[config.mk]
export PLATFORM = asap7
export DESIGN_NAME = riscv_writeback_scheduler
export DESIGN_NICKNAME = d
export VERILOG_FILES = /design/src/rtl/riscv_pkg.sv /design/src/rtl/riscv_wb_arbiter.sv /design/src/rtl/riscv_writeback_scheduler.sv
export SDC_FILE = /design/constraint.sdc
export NUM_CORES = 1
export LEC_CHECK = 0
export BUFFER_PORTS_ARGS = -buffer_cell BUFx2_ASAP7_75t_R
export CAP_MARGIN = 25
export CORE_ASPECT_RATIO = 1.1
export CORE_UTILIZATION = 58
export CORNER = BC
export CTS_CLUSTER_SIZE = 30
export DETAILED_ROUTE_END_ITERATION = 16
export GPL_TIMING_DRIVEN = 0
export HOLD_SLACK_MARGIN = 5.0
export PLACE_DENSITY = 0.85
export SLEW_MARGIN = 5
export SYNTH_ARGS = -nofsm -noshare
export SYNTH_HDL_FRONTEND = slang
export SYNTH_SLANG_ARGS = --single-unit
[constraint.sdc]
# times in ps, capacitances in fF
create_clock -name clock -period 700 [get_ports clock]
set_clock_uncertainty 15 [all_clocks]
set_input_delay 105 -clock clock [delete_from_list [all_inputs] [get_ports clock]]
set_output_delay 105 -clock clock [all_outputs]
set_load 2 [all_outputs]
[src/rtl/riscv_pkg.sv]
// Shared register-file types for the writeback path: register address, busy mask,
// writeback request record and the arbitration pointer encoding.
package riscv_pkg;

   localparam int unsigned NUM_REGS  = 32;
   localparam int unsigned WB_DATA_W = 64;

   localparam int unsigned REQ_LOAD = 0;
   localparam int unsigned REQ_ALU  = 1;

   typedef logic [4:0]          reg_addr_t;
   typedef logic [NUM_REGS-1:0] reg_mask_t;

   typedef struct packed {
      logic                 valid;
      reg_addr_t            rd;
      logic [WB_DATA_W-1:0] data;
   } wb_req_t;

   typedef enum logic {
      PTR_LOAD = 1'b0,
      PTR_ALU  = 1'b1
   } arb_ptr_t;

   function automatic reg_mask_t reg_onehot(input reg_addr_t r);
      reg_onehot    = '0;
      reg_onehot[r] = 1'b1;
   endfunction

endpackage

[src/rtl/riscv_wb_arbiter.sv]
// Two-requester writeback arbiter (load, ALU); fixed load-first priority by default,
// round-robin with a 1-bit pointer when RISCV_WB_ROUND_ROBIN_EN is defined.
module riscv_wb_arbiter
   import riscv_pkg::*;
(
`ifdef RISCV_WB_ROUND_ROBIN_EN
   input  logic       clock,
`endif
   input  logic       reset,
   input  logic [1:0] req,
   output logic [1:0] grant
);

`ifdef RISCV_WB_ROUND_ROBIN_EN
   arb_ptr_t ptr;

   always_ff @(posedge clock or posedge reset) begin
      if (reset)
         ptr <= PTR_LOAD;
      else if (|grant)
         ptr <= grant[REQ_LOAD] ? PTR_ALU : PTR_LOAD;
   end

   always_comb begin
      grant = '0;
      if (!reset) begin
         if (req[REQ_LOAD] && (ptr == PTR_LOAD || !req[REQ_ALU]))
            grant[REQ_LOAD] = 1'b1;
         else if (req[REQ_ALU])
            grant[REQ_ALU] = 1'b1;
      end
   end
`else
   always_comb begin
      grant = '0;
      if (!reset) begin
         if (req[REQ_LOAD])
            grant[REQ_LOAD] = 1'b1;
         else if (req[REQ_ALU])
            grant[REQ_ALU] = 1'b1;
      end
   end
`endif

endmodule

[src/rtl/riscv_writeback_scheduler.sv]
// Writeback scheduler: busy scoreboard with issue stall, load/ALU arbitration and a
// registered register-file write port. RISCV_WB_ROUND_ROBIN_EN selects round-robin.
module riscv_writeback_scheduler
   import riscv_pkg::*;
#(
   parameter int unsigned XLEN = 32
) (
   input  logic                clock,
   input  logic                reset,
   input  logic                issue_valid,
   input  logic [4:0]          issue_rd,
   input  logic [4:0]          rs1_addr,
   input  logic [4:0]          rs2_addr,
   output logic                stall,
   input  logic                alu_valid,
   input  logic [4:0]          alu_rd,
   input  logic [XLEN-1:0]     alu_data,
   output logic                alu_ready,
   input  logic                load_valid,
   input  logic [4:0]          load_rd,
   input  logic [XLEN-1:0]     load_data,
   output logic                load_ready,
   output logic                rd_enable_write,
   output logic [4:0]          rd_addr,
   output logic [XLEN-1:0]     rd_data,
   output logic [NUM_REGS-1:0] busy
);

   logic [1:0] grant;
   logic       xfer;
   wb_req_t    alu_req;
   wb_req_t    load_req;
   wb_req_t    sel;
   reg_mask_t  set_mask;
   reg_mask_t  clr_mask;
   logic       unused_sel;

   riscv_wb_arbiter u_arb (
`ifdef RISCV_WB_ROUND_ROBIN_EN
      .clock (clock),
`endif
      .reset (reset),
      .req   ({alu_valid, load_valid}),
      .grant (grant)
   );

   always_comb begin
      alu_req  = '{valid: alu_valid,  rd: alu_rd,  data: WB_DATA_W'(alu_data)};
      load_req = '{valid: load_valid, rd: load_rd, data: WB_DATA_W'(load_data)};
      sel      = grant[REQ_LOAD] ? load_req : alu_req;
   end

   assign alu_ready  = grant[REQ_ALU];
   assign load_ready = grant[REQ_LOAD];
   assign xfer       = |grant;
   assign unused_sel = ^{sel.valid, sel.data};

   // busy[0] is never set, so x0 can never stall issue.
   assign stall = issue_valid & (busy[rs1_addr] | busy[rs2_addr] | busy[issue_rd]);

   always_comb begin
      set_mask = '0;
      clr_mask = '0;
      if (issue_valid && !stall && issue_rd != '0)
         set_mask = reg_onehot(issue_rd);
      if (rd_enable_write)
         clr_mask = reg_onehot(rd_addr);
   end

   // Set is ORed in after the clear so a same-edge issue to the retiring register wins.
   always_ff @(posedge clock or posedge reset) begin
      if (reset)
         busy <= '0;
      else
         busy <= (busy & ~clr_mask) | set_mask;
   end

   always_ff @(posedge clock or posedge reset) begin
      if (reset) begin
         rd_enable_write <= 1'b0;
         rd_addr         <= '0;
         rd_data         <= '0;
      end else begin
         rd_enable_write <= xfer && (sel.rd != '0);
         if (xfer && sel.rd != '0) begin
            rd_addr <= sel.rd;
            rd_data <= sel.data[XLEN-1:0];
         end
      end
   end

endmodule
[asap7_excerpts/config.mk]
# Excerpt of asap7/config.mk
# The design's config.mk overrides what is set with ?=.
export DONT_USE_CELLS          = *x1p*_ASAP7* *xp*_ASAP7*
export DONT_USE_CELLS          += SDF* ICG*
export MIN_ROUTING_LAYER       ?= M2
export MIN_CLK_ROUTING_LAYER   ?= M4
export MAX_ROUTING_LAYER       ?= M7
[asap7_excerpts/tech.lef]
# Excerpt of asap7/lef/asap7_tech_1x_201209.lef
LAYER M1
  TYPE ROUTING ;
  DIRECTION VERTICAL ;
  PITCH 0.036 ;
  WIDTH 0.018 ;
END M1
LAYER M2
  TYPE ROUTING ;
  DIRECTION HORIZONTAL ;
  WIDTH 0.018 ;
  PITCH 0.045 0.036 ;
END M2
LAYER M3
  TYPE ROUTING ;
  DIRECTION VERTICAL ;
  PITCH 0.036 ;
  WIDTH 0.018 ;
END M3
LAYER M4
  TYPE ROUTING ;
  DIRECTION HORIZONTAL ;
  PITCH 0.048 ;
  WIDTH 0.024 ;
END M4
LAYER M5
  TYPE ROUTING ;
  DIRECTION VERTICAL ;
  PITCH 0.048 ;
  WIDTH 0.024 ;
END M5
LAYER M6
  TYPE ROUTING ;
  DIRECTION HORIZONTAL ;
  PITCH 0.064 ;
  WIDTH 0.032 ;
END M6
LAYER M7
  TYPE ROUTING ;
  DIRECTION VERTICAL ;
  PITCH 0.064 ;
  WIDTH 0.032 ;
  TYPE ROUTING ;
  DIRECTION VERTICAL ;
END M7
# Excerpt of asap7/lef/asap7sc7p5t_28_R_1x_220121a.lef
SITE asap7sc7p5t
  CLASS CORE ;
  SIZE 0.054 BY 0.270 ;
END asap7sc7p5t
[asap7_excerpts/setRC.tcl]
# Excerpt of asap7/setRC.tcl
# Resistance in kohm and capacitance in fF, per um of wire. Final timing uses extracted values instead.
set_layer_rc -layer M2 -resistance 4.62311E-02 -capacitance 1.84542E-01
set_layer_rc -layer M3 -resistance 3.63251E-02 -capacitance 1.53955E-01
set_layer_rc -layer M4 -resistance 2.03083E-02 -capacitance 1.89434E-01
set_layer_rc -layer M5 -resistance 1.93005E-02 -capacitance 1.71593E-01
set_layer_rc -layer M6 -resistance 1.18619E-02 -capacitance 1.76146E-01
set_layer_rc -layer M7 -resistance 1.25311E-02 -capacitance 1.47030E-01
set_wire_rc -signal -resistance 3.23151E-02 -capacitance 1.73323E-01
set_wire_rc -clock -resistance 5.13971E-02 -capacitance 1.44549E-01
[asap7_excerpts/cells.lib]
/* Parts of the Liberty data used for synthesis and timing (excerpt, values as in the source).
   Cells: for some kinds of gate, the type with the most instances after synthesis. It also covers
   part of the worst setup path after layout. Some of that path's arcs have their delay table, with
   only the index points near the path's slews and loads. Where several tables fit an arc's edges,
   the slowest sets its delay; tables that set no delay on this path are left out. Further tables
   are examples, with their first few index points only. Units and nominal conditions, the same in
   each file, are given once. Everything else is left out. */
/* asap7/lib/NLDM/asap7sc7p5t_AO_RVT_FF_nldm_211120.lib.gz */
library (asap7sc7p5t_AO_RVT_FF_nldm_211120) {
  delay_model : table_lookup;
  capacitive_load_unit (1,ff);
  leakage_power_unit : "1pW";
  time_unit : "1ps";
  voltage_unit : "1V";
  nom_temperature : 0;
  nom_voltage : 0.77;
  operating_conditions (PVT_0P77V_0C) {
    process : 1;
    temperature : 0;
    voltage : 0.77;
  }
  lu_table_template (delay_template_7x7_x1) {
    variable_1 : input_net_transition;
    variable_2 : total_output_net_capacitance;
  }
  cell (AO21x1_ASAP7_75t_R) {
    area : 0.08748;
    leakage_power () {
      value : 82.0151;
    }
    pin (Y) {
      direction : output;
      function : "(A1 * A2) + (B)";
      max_capacitance : 46.08;
    }
    pin (A1) {
      direction : input;
      capacitance : 0.620008;
    }
    pin (A2) {
      direction : input;
      capacitance : 0.634173;
    }
    pin (B) {
      direction : input;
      capacitance : 0.634463;
    }
  }
  cell (AOI21x1_ASAP7_75t_R) {
    area : 0.11664;
    pin (Y) {
      direction : output;
      function : "(!A1 * !B) + (!A2 * !B)";
      max_capacitance : 23.04;
      timing () {
        related_pin : "A2";
        timing_sense : negative_unate;
        timing_type : combinational;
        cell_fall (delay_template_7x7_x1) {
          index_1 ("20, 40");
          index_2 ("0.72, 1.44");
          values ( \
            "8.257, 10.0469", \
            "10.0276, 12.2812" \
          );
        }
      }
    }
    pin (A1) {
      direction : input;
      capacitance : 1.23979;
    }
    pin (A2) {
      direction : input;
      capacitance : 1.08977;
    }
    pin (B) {
      direction : input;
      capacitance : 1.24162;
    }
  }
}
/* asap7/lib/NLDM/asap7sc7p5t_INVBUF_RVT_FF_nldm_220122.lib.gz */
library (asap7sc7p5t_INVBUF_RVT_FF_nldm_211120) {
  lu_table_template (delay_template_7x7_x1) {
    variable_1 : input_net_transition;
    variable_2 : total_output_net_capacitance;
  }
  cell (BUFx2_ASAP7_75t_R) {
    area : 0.0729;
    pin (Y) {
      direction : output;
      function : "A";
      max_capacitance : 92.16;
      timing () {
        related_pin : "A";
        timing_sense : positive_unate;
        timing_type : combinational;
        cell_rise (delay_template_7x7_x1) {
          index_1 ("5, 10, 20");
          index_2 ("1.44, 2.88, 5.76, 11.52");
          values ( \
            "12.833, 15.1458, 19.2469, 27.0069", \
            "14.375, 16.6819, 20.7855, 28.5441", \
            "17.1077, 19.4002, 23.4934, 31.2509" \
          );
        }
      }
    }
    pin (A) {
      direction : input;
      capacitance : 0.577042;
    }
  }
  cell (INVx1_ASAP7_75t_R) {
    area : 0.04374;
    leakage_power () {
      value : 32.6162;
    }
    pin (Y) {
      direction : output;
      function : "!A";
      max_capacitance : 46.08;
    }
    pin (A) {
      direction : input;
      capacitance : 0.683716;
    }
  }
}
/* asap7/lib/NLDM/asap7sc7p5t_OA_RVT_FF_nldm_211120.lib.gz */
library (asap7sc7p5t_OA_RVT_FF_nldm_211120) {
  lu_table_template (delay_template_7x7_x1) {
    variable_1 : input_net_transition;
    variable_2 : total_output_net_capacitance;
  }
  cell (OA211x2_ASAP7_75t_R) {
    area : 0.11664;
    pin (Y) {
      direction : output;
      function : "(A1 * B * C) + (A2 * B * C)";
      max_capacitance : 92.16;
      timing () {
        related_pin : "B";
        timing_sense : positive_unate;
        timing_type : combinational;
        when : "(A1 * A2 * C)";
        cell_fall (delay_template_7x7_x1) {
          index_1 ("5, 10, 20");
          index_2 ("1.44, 2.88, 5.76");
          values ( \
            "25.5709, 28.4498, 33.0229", \
            "27.1545, 30.0301, 34.6137", \
            "30.2822, 33.1619, 37.7473" \
          );
        }
      }
    }
    pin (A1) {
      direction : input;
      capacitance : 0.541166;
    }
    pin (A2) {
      direction : input;
      capacitance : 0.570419;
    }
    pin (B) {
      direction : input;
      capacitance : 0.437017;
    }
    pin (C) {
      direction : input;
      capacitance : 0.447261;
    }
  }
  cell (OA21x2_ASAP7_75t_R) {
    area : 0.10206;
    pin (Y) {
      direction : output;
      function : "(A1 * B) + (A2 * B)";
      max_capacitance : 92.16;
      timing () {
        related_pin : "A2";
        timing_sense : positive_unate;
        timing_type : combinational;
        cell_fall (delay_template_7x7_x1) {
          index_1 ("5, 10");
          index_2 ("1.44, 2.88");
          values ( \
            "16.8908, 19.3758", \
            "18.2879, 20.7219" \
          );
        }
      }
    }
    pin (A1) {
      direction : input;
      capacitance : 0.618357;
    }
    pin (A2) {
      direction : input;
      capacitance : 0.64849;
    }
    pin (B) {
      direction : input;
      capacitance : 0.636321;
    }
  }
}
/* asap7/lib/NLDM/asap7sc7p5t_SIMPLE_RVT_FF_nldm_211120.lib.gz */
library (asap7sc7p5t_SIMPLE_RVT_FF_nldm_250407) {
  lu_table_template (delay_template_7x7) {
    variable_1 : input_net_transition;
    variable_2 : total_output_net_capacitance;
  }
  power_lut_template (power_template_7x7) {
    variable_1 : input_transition_time;
    variable_2 : total_output_net_capacitance;
  }
  cell (AND3x1_ASAP7_75t_R) {
    area : 0.08748;
    cell_leakage_power : 64.4823;
    leakage_power () {
      value : 64.4823;
    }
    pin (Y) {
      direction : output;
      function : "(A * B * C)";
      max_capacitance : 46.08;
      internal_power () {
        related_pin : "C";
        rise_power (power_template_7x7) {
          index_1 ("5, 10");
          index_2 ("0.72, 1.44");
          values ( \
            "0.362125, 0.371959", \
            "0.351447, 0.361175" \
          );
        }
      }
    }
    pin (A) {
      direction : input;
      capacitance : 0.653322;
    }
    pin (B) {
      direction : input;
      capacitance : 0.612447;
    }
    pin (C) {
      direction : input;
      capacitance : 0.645417;
    }
  }
  cell (AND3x2_ASAP7_75t_R) {
    area : 0.10206;
    pin (Y) {
      direction : output;
      function : "(A * B * C)";
      max_capacitance : 92.16;
      timing () {
        related_pin : "C";
        timing_sense : positive_unate;
        timing_type : combinational;
        cell_rise (delay_template_7x7) {
          index_1 ("10, 20");
          index_2 ("1.44, 2.88, 5.76");
          values ( \
            "21.5565, 24.4839, 29.3456", \
            "22.8341, 25.763, 30.6164" \
          );
        }
      }
    }
    pin (A) {
      direction : input;
      capacitance : 0.654126;
    }
    pin (B) {
      direction : input;
      capacitance : 0.612335;
    }
    pin (C) {
      direction : input;
      capacitance : 0.645518;
    }
  }
  cell (NAND2x1_ASAP7_75t_R) {
    area : 0.08748;
    pin (Y) {
      direction : output;
      function : "(!A) + (!B)";
      max_capacitance : 46.08;
      timing () {
        related_pin : "B";
        timing_sense : negative_unate;
        timing_type : combinational;
        cell_fall (delay_template_7x7) {
          index_1 ("10, 20, 40");
          index_2 ("0.72, 1.44, 2.88");
          values ( \
            "6.2146, 8.04685, 11.0664", \
            "7.52647, 9.95867, 13.8238", \
            "9.01385, 12.2779, 17.3905" \
          );
        }
      }
    }
    pin (A) {
      direction : input;
      capacitance : 1.07898;
    }
    pin (B) {
      direction : input;
      capacitance : 1.08055;
    }
  }
  cell (NOR3x1_ASAP7_75t_R) {
    area : 0.16038;
    pin (Y) {
      direction : output;
      function : "(!A * !B * !C)";
      max_capacitance : 46.08;
      timing () {
        related_pin : "C";
        timing_sense : negative_unate;
        timing_type : combinational;
        cell_rise (delay_template_7x7) {
          index_1 ("10, 20");
          index_2 ("0.72, 1.44, 2.88");
          values ( \
            "9.84911, 11.7959, 15.6002", \
            "11.361, 13.5106, 17.5203" \
          );
        }
      }
    }
    pin (A) {
      direction : input;
      capacitance : 1.43523;
    }
    pin (B) {
      direction : input;
      capacitance : 1.39649;
    }
    pin (C) {
      direction : input;
      capacitance : 1.3572;
    }
  }
}
/* asap7/lib/NLDM/asap7sc7p5t_SEQ_RVT_FF_nldm_220123.lib */
library (asap7sc7p5t_SEQ_RVT_FF_nldm_220123) {
  power_lut_template (passive_power_template_7x1) {
    variable_1 : input_transition_time;
  }
  cell (DFFASRHQNx1_ASAP7_75t_R) {
    area : 0.37908;
    leakage_power () {
      value : 190.671;
    }
    pin (QN) {
      direction : output;
      function : "IQN";
      max_capacitance : 46.08;
    }
    pin (CLK) {
      direction : input;
      capacitance : 0.503152;
      internal_power () {
        when : "(!D * !RESETN * !SETN * !QN)";
        rise_power (passive_power_template_7x1) {
          index_1 ("5, 10, 20");
          values ( \
            "0.3345, 0.32966, 0.324972" \
          );
        }
      }
    }
    pin (D) {
      direction : input;
      capacitance : 0.623429;
    }
    pin (RESETN) {
      direction : input;
      capacitance : 0.802909;
    }
    pin (SETN) {
      direction : input;
      capacitance : 1.16446;
    }
    ff (IQN,IQNN) {
      clear : "!SETN";
      clocked_on : "CLK";
      next_state : "!D";
      preset : "!RESETN";
    }
  }
}
The excerpt's cells in the synthesized netlist
{ "synth_cells_by_type": {"columns": ["cell_type", "n", "total_area_um2"], "rows": [
  ["AND3x1", 87, 7.611],
  ["INVx1", 86, 3.762],
  ["AO21x1", 72, 6.299],
  ["DFFASRHQNx1", 70, 26.536],
  ["NAND2x1", 52, 4.549],
  ["OA21x2", 45, 4.593],
  ["BUFx2", 38, 2.770],
  ["OA211x2", 33, 3.849],
  ["AOI21x1", 32, 3.732],
  ["NOR3x1", 1, 0.160],
  ["AND3x2", 1, 0.102],
  ["types not in the excerpt (19)", 109, 10.687],
  ["total", 626, 74.650]
]} }

Slew, load and delay along the final worst setup path
With extracted wires. A load is pins plus wire; the timer also models wire resistance, so a delay can differ from the table's value at that load.
{ "layout_launch": {"path_type": "input to output", "input_arrival_ps": 105.0} }
{ "layout_arcs": {"columns": ["cell_type", "pins", "edge_in_out", "wire_delay_in_ps", "input_slew_ps", "fanout", "output_load_fF", "cell_delay_ps", "out_arrival_ps"], "rows": [
  ["BUFx2", "A -> Y", "rise -> rise", 0.0, 0.2, 4, 4.05, 15.0, 120.1],
  ["BUFx2", "A -> Y", "rise -> rise", 0.6, 15.8, 10, 10.02, 27.1, 147.8],
  ["NAND2x1", "B -> Y", "rise -> fall", 2.4, 35.4, 1, 0.82, 9.1, 159.3],
  ["OA211x2", "B -> Y", "fall -> fall", 0.1, 12.0, 1, 0.90, 26.7, 186.1],
  ["OA21x2", "A2 -> Y", "fall -> fall", 0.1, 9.7, 1, 1.56, 18.4, 204.5],
  ["OA211x2", "A1 -> Y", "fall -> fall", 0.2, 8.4, 1, 1.51, 23.1, 227.9],
  ["NOR3x1", "C -> Y", "fall -> rise", 0.1, 11.3, 1, 1.07, 11.0, 239.0],
  ["AND3x2", "C -> Y", "rise -> rise", 0.1, 13.4, 5, 3.85, 26.3, 265.5],
  ["BUFx2", "A -> Y", "rise -> rise", 0.5, 18.2, 10, 8.70, 26.6, 292.6],
  ["AOI21x1", "A2 -> Y", "rise -> fall", 1.1, 30.2, 1, 1.17, 10.4, 304.1],
  ["BUFx2", "A -> Y", "fall -> fall", 0.2, 14.9, 1, 2.15, 17.6, 321.8]
]} }
{ "layout_capture": {"arrival_time_ps": 322.0, "required_ps": 580.0, "path_slack_ps": 258.0} }

==> metrics.md <==
| Metric | Value |
|---|---|
| Pre-antenna DRT Iters | `4` |
| Peak supply drop | `roughly 3.5 mV` |
| Post-Layout Cell Count | `slightly below 1,000` |
| Critical path type | `in2out` |
| Crit end category | `primary output` |
| Vias per std cell | `just over 7` |
| Starting Density | `59.8%` |
| Hold slack | `between 20 and 25 ps` |
| Standard-cell rows | `43` |
| Gpl congestion | `between 0.5 and 0.6` |
| WP data arrival | `322 ps` |
| P per Cell Area | `6230 nW/um^2` |
| Flop-to-flop setup slack | `434 ps` |
| Grt total ovfl | `0` |
| HP Class | `reg2reg` |
| Status | `finished, final reports clean` |
| CTS Sinks | `70` |
| Sw Ratio | `38.2%` |
| Worst R2R End | `busy[29]` |
| Detail Placement HPWL | `about 1600 um` |
| Die Footprint | `178 sq um` |
| Fin. Hold Viols | `0` |
| Max-cap violations | `0` |
| RSZ-0062 raised after global routing | `false` |
| Clock slew at reported path FFs | `17 ps` |
| Hold_sp | `busy[0]` |
| DRC Markers | `0` |
| Library cells used by synthesis | `30` |
| Sequential share of power | `35.2%` |
| Reg2reg path depth | `8` |
| Cells after Synth | `626` |
| Postcts setup bufs | `0` |
| Clk pwr share | `21.3%` |
| CTS buffer count | `9` |
| CTS tree | `done` |
| GRT Total Usage | `between 10% and 20%` |
| Mapped Area | `74.7 sq um` |
| Fin crit share | `between 60% and 70%` |
| Register Area | `26.5 sq um` |
| Via count | `6,845` |
| F_max | `2260 MHz` |
| CP startpoint kind | `primary input` |
| CTS H-tree depth | `3` |
| NumNets Final | `965` |
| Layout cell share with drive strength beyond 1 | `40.2%` |
| Crit path cell chain | `BUFx2, BUFx2, NAND2x1, OA211x2, OA21x2, OA211x2, NOR3x1, AND3x2, BUFx2, AOI21x1, BUFx2` |
| Yosys warning count | `1` |
| Net Sw Power | `225 uW` |
| Routed Antenna Nets | `0` |
| Die Y | `13.9 um` |
| Lkg Pwr | `0.0500 uW` |
| # resized after CTS | `0` |
| IO Count | `167` |
| Root Buffer | `BUFx4` |
| CP max-delay cell | `BUFx2` |
| Worst-Skew Late Latency | `48 ps` |
| DP Cell Count | `946` |
| First-pass GRT wire length | `3130 um` |
| Family with the most delay on the worst path | `buffers and inverters` |
| Die Wd | `around 13 um` |
| Synth area leaders | `DFFASRHQNx1 (36%), AND3x1 (10%), AO21x1 (8.4%), OA21x2 (6.2%), NAND2x1 (6.1%)` |
| Clock tree buffer depth | `2` |
| Final Max Slew Viols | `0` |
| Antenna diodes | `0` |
| Worst Max-Slew Pin Slew | `124 ps` |
| Footprint of the multi-input gates | `40.6 sq um` |
| Largest fanout on the critical path | `10` |
| Reg-to-reg critical path startpoint | `busy[2]` |
| Internal power | `between 300 and 400 uW` |
| Tmin final | `roughly 440 ps` |
| Crit-path max cell delay | `between 20 and 30 ps` |
| Worst hold endpoint | `busy[0]` |
| Comb pwr share | `between 40% and 50%` |
| Syn avg cell area | `0.119 sq um` |
| Number of DRC markers in iteration 0 | `around 260` |
| Fill count | `681` |
| Final setup violation count | `0` |
| Post-CTS Hold Buffers | `0` |
| PortBufs | `164` |
| Area share of the largest cell type after synthesis | `between 30% and 40%` |
| Routed WL | `1970 um` |
| Slew HR | `61.3%` |
| Largest area contributor in the netlist | `DFFASRHQNx1` |
| Register bit total from synthesis | `70` |
| Wire length per cell | `2.04 um` |
| Required time worst endpoint | `approximately 580 ps` |
| Most frequent CP cell | `BUFx2` |
| Cell depth of the worst hold path | `1` |
| CORE AREA | `between 100 and 150 sq um` |
| Worst path bufs/invs | `4` |
| Number of global-route vias before repair | `6,656` |
| Pin count of the biggest net entering global routing | `45` |
| Seq/Total Area, Yosys | `35.5%` |
| P&R area growth vs syn | `26.6%` |
| Total negative setup slack | `0 ps` |
-- worst max path at each step --
stage	startpoint	to	slack (ps)	cells past startpoint
finish	rs1_addr[1]	stall	258	11
floorplan	issue_rd[1]	stall	303	10
global route	rs1_addr[1]	stall	255	11
detailed placement	rs1_addr[1]	stall	263	11
global placement	rs2_addr[1]	stall	265	11
CTS	rs1_addr[1]	stall	262	11
-- synthesized netlist by cell type --
cell         count
AND2x2           6
AND3x1          87
AND3x2           1
AND4x1           7
AND5x1           4
AO21x1          72
AO21x2           1
AO222x2          1
AO22x1           2
AO32x1          12
AOI211x1         1
AOI21x1         32
BUFx2           38
BUFx3            3
BUFx4f           1
BUFx6f           3
DFFASRHQNx1     70
INVx1           86
INVx2            2
NAND2x1         52
NOR2x1          16
NOR3x1           1
OA211x2         33
OA21x2          45
OA33x2           1
OR2x2           36
OR3x1            4
OR4x1            6
OR5x1            2
TIEHIx1          1
-- sequential cells by signal, indices dropped and copies added, names as in the netlist --
signal           flops
busy                32
rd_addr              5
rd_data             32
rd_enable_write      1
-- stage by stage --
stage	area (sq um)	setup WS, ps	power, uW	utilization (%)
finish	94.5	258	589	75.8
global route	94.5	255	607	75.8
CTS	94.5	262	588	75.8
detailed placement	92.5	263	465	74.1
global placement	92.1	265	461	73.8
floorplan	77.7	303	387	-
-- cells by family after synthesis --
group / share of synthesized area [%]
other cells: 0.0586
compound gates: 27.8
buf+inv: 10.0
flops: 35.5
simple gates: 26.6
-- final cells by class --
cell class / instances / area share (%)
sequential: 70 / 28.1
clock buffer: 13 / 1.90
timing repair buffer: 165 / 13.0
clock inverter: 3 / 0.278
buffer: 45 / 3.80
tie: 70 / 3.24
inverter: 88 / 4.10
multi-input combinational: 422 / 43.0
tap: 86 / 2.65
-- layout by cell type (no fill, tap or decap), drive strengths merged --
cell	instances
AND2	6
AND3	88
AND4	7
AND5	4
AO21	73
AO22	2
AO222	1
AO32	12
AOI21	32
AOI211	1
BUF	223
DFFASRHQN	70
INV	91
NAND2	52
NOR2	16
NOR3	1
OA21	45
OA211	33
OA33	1
OR2	36
OR3	4
OR4	6
OR5	2
TIEHI	70
-- routing by layer --
metal  routed length [um]  share of wire (%)  global-route usage, %
M2                    596                 30                   27.1
M3                    968                 49                   28.1
M4                    290                 15                   5.71
M5                    109                5.5                   4.97
M6                      0                  0                      0
M7                      0                  0                      0
-- power by group through the flow --
stage | logic [uW] | clock network (uW) | registers, uW
2_1_floorplan | 183 | 0 | 204
3_3_place_gp | 251 | 0 | 210
3_5_place_dp | 255 | 0 | 210
4_1_cts | 256 | 126 | 207
5_1_grt | 267 | 131 | 209
6_report | 256 | 125 | 207
Power figures use the tool's default switching activity.
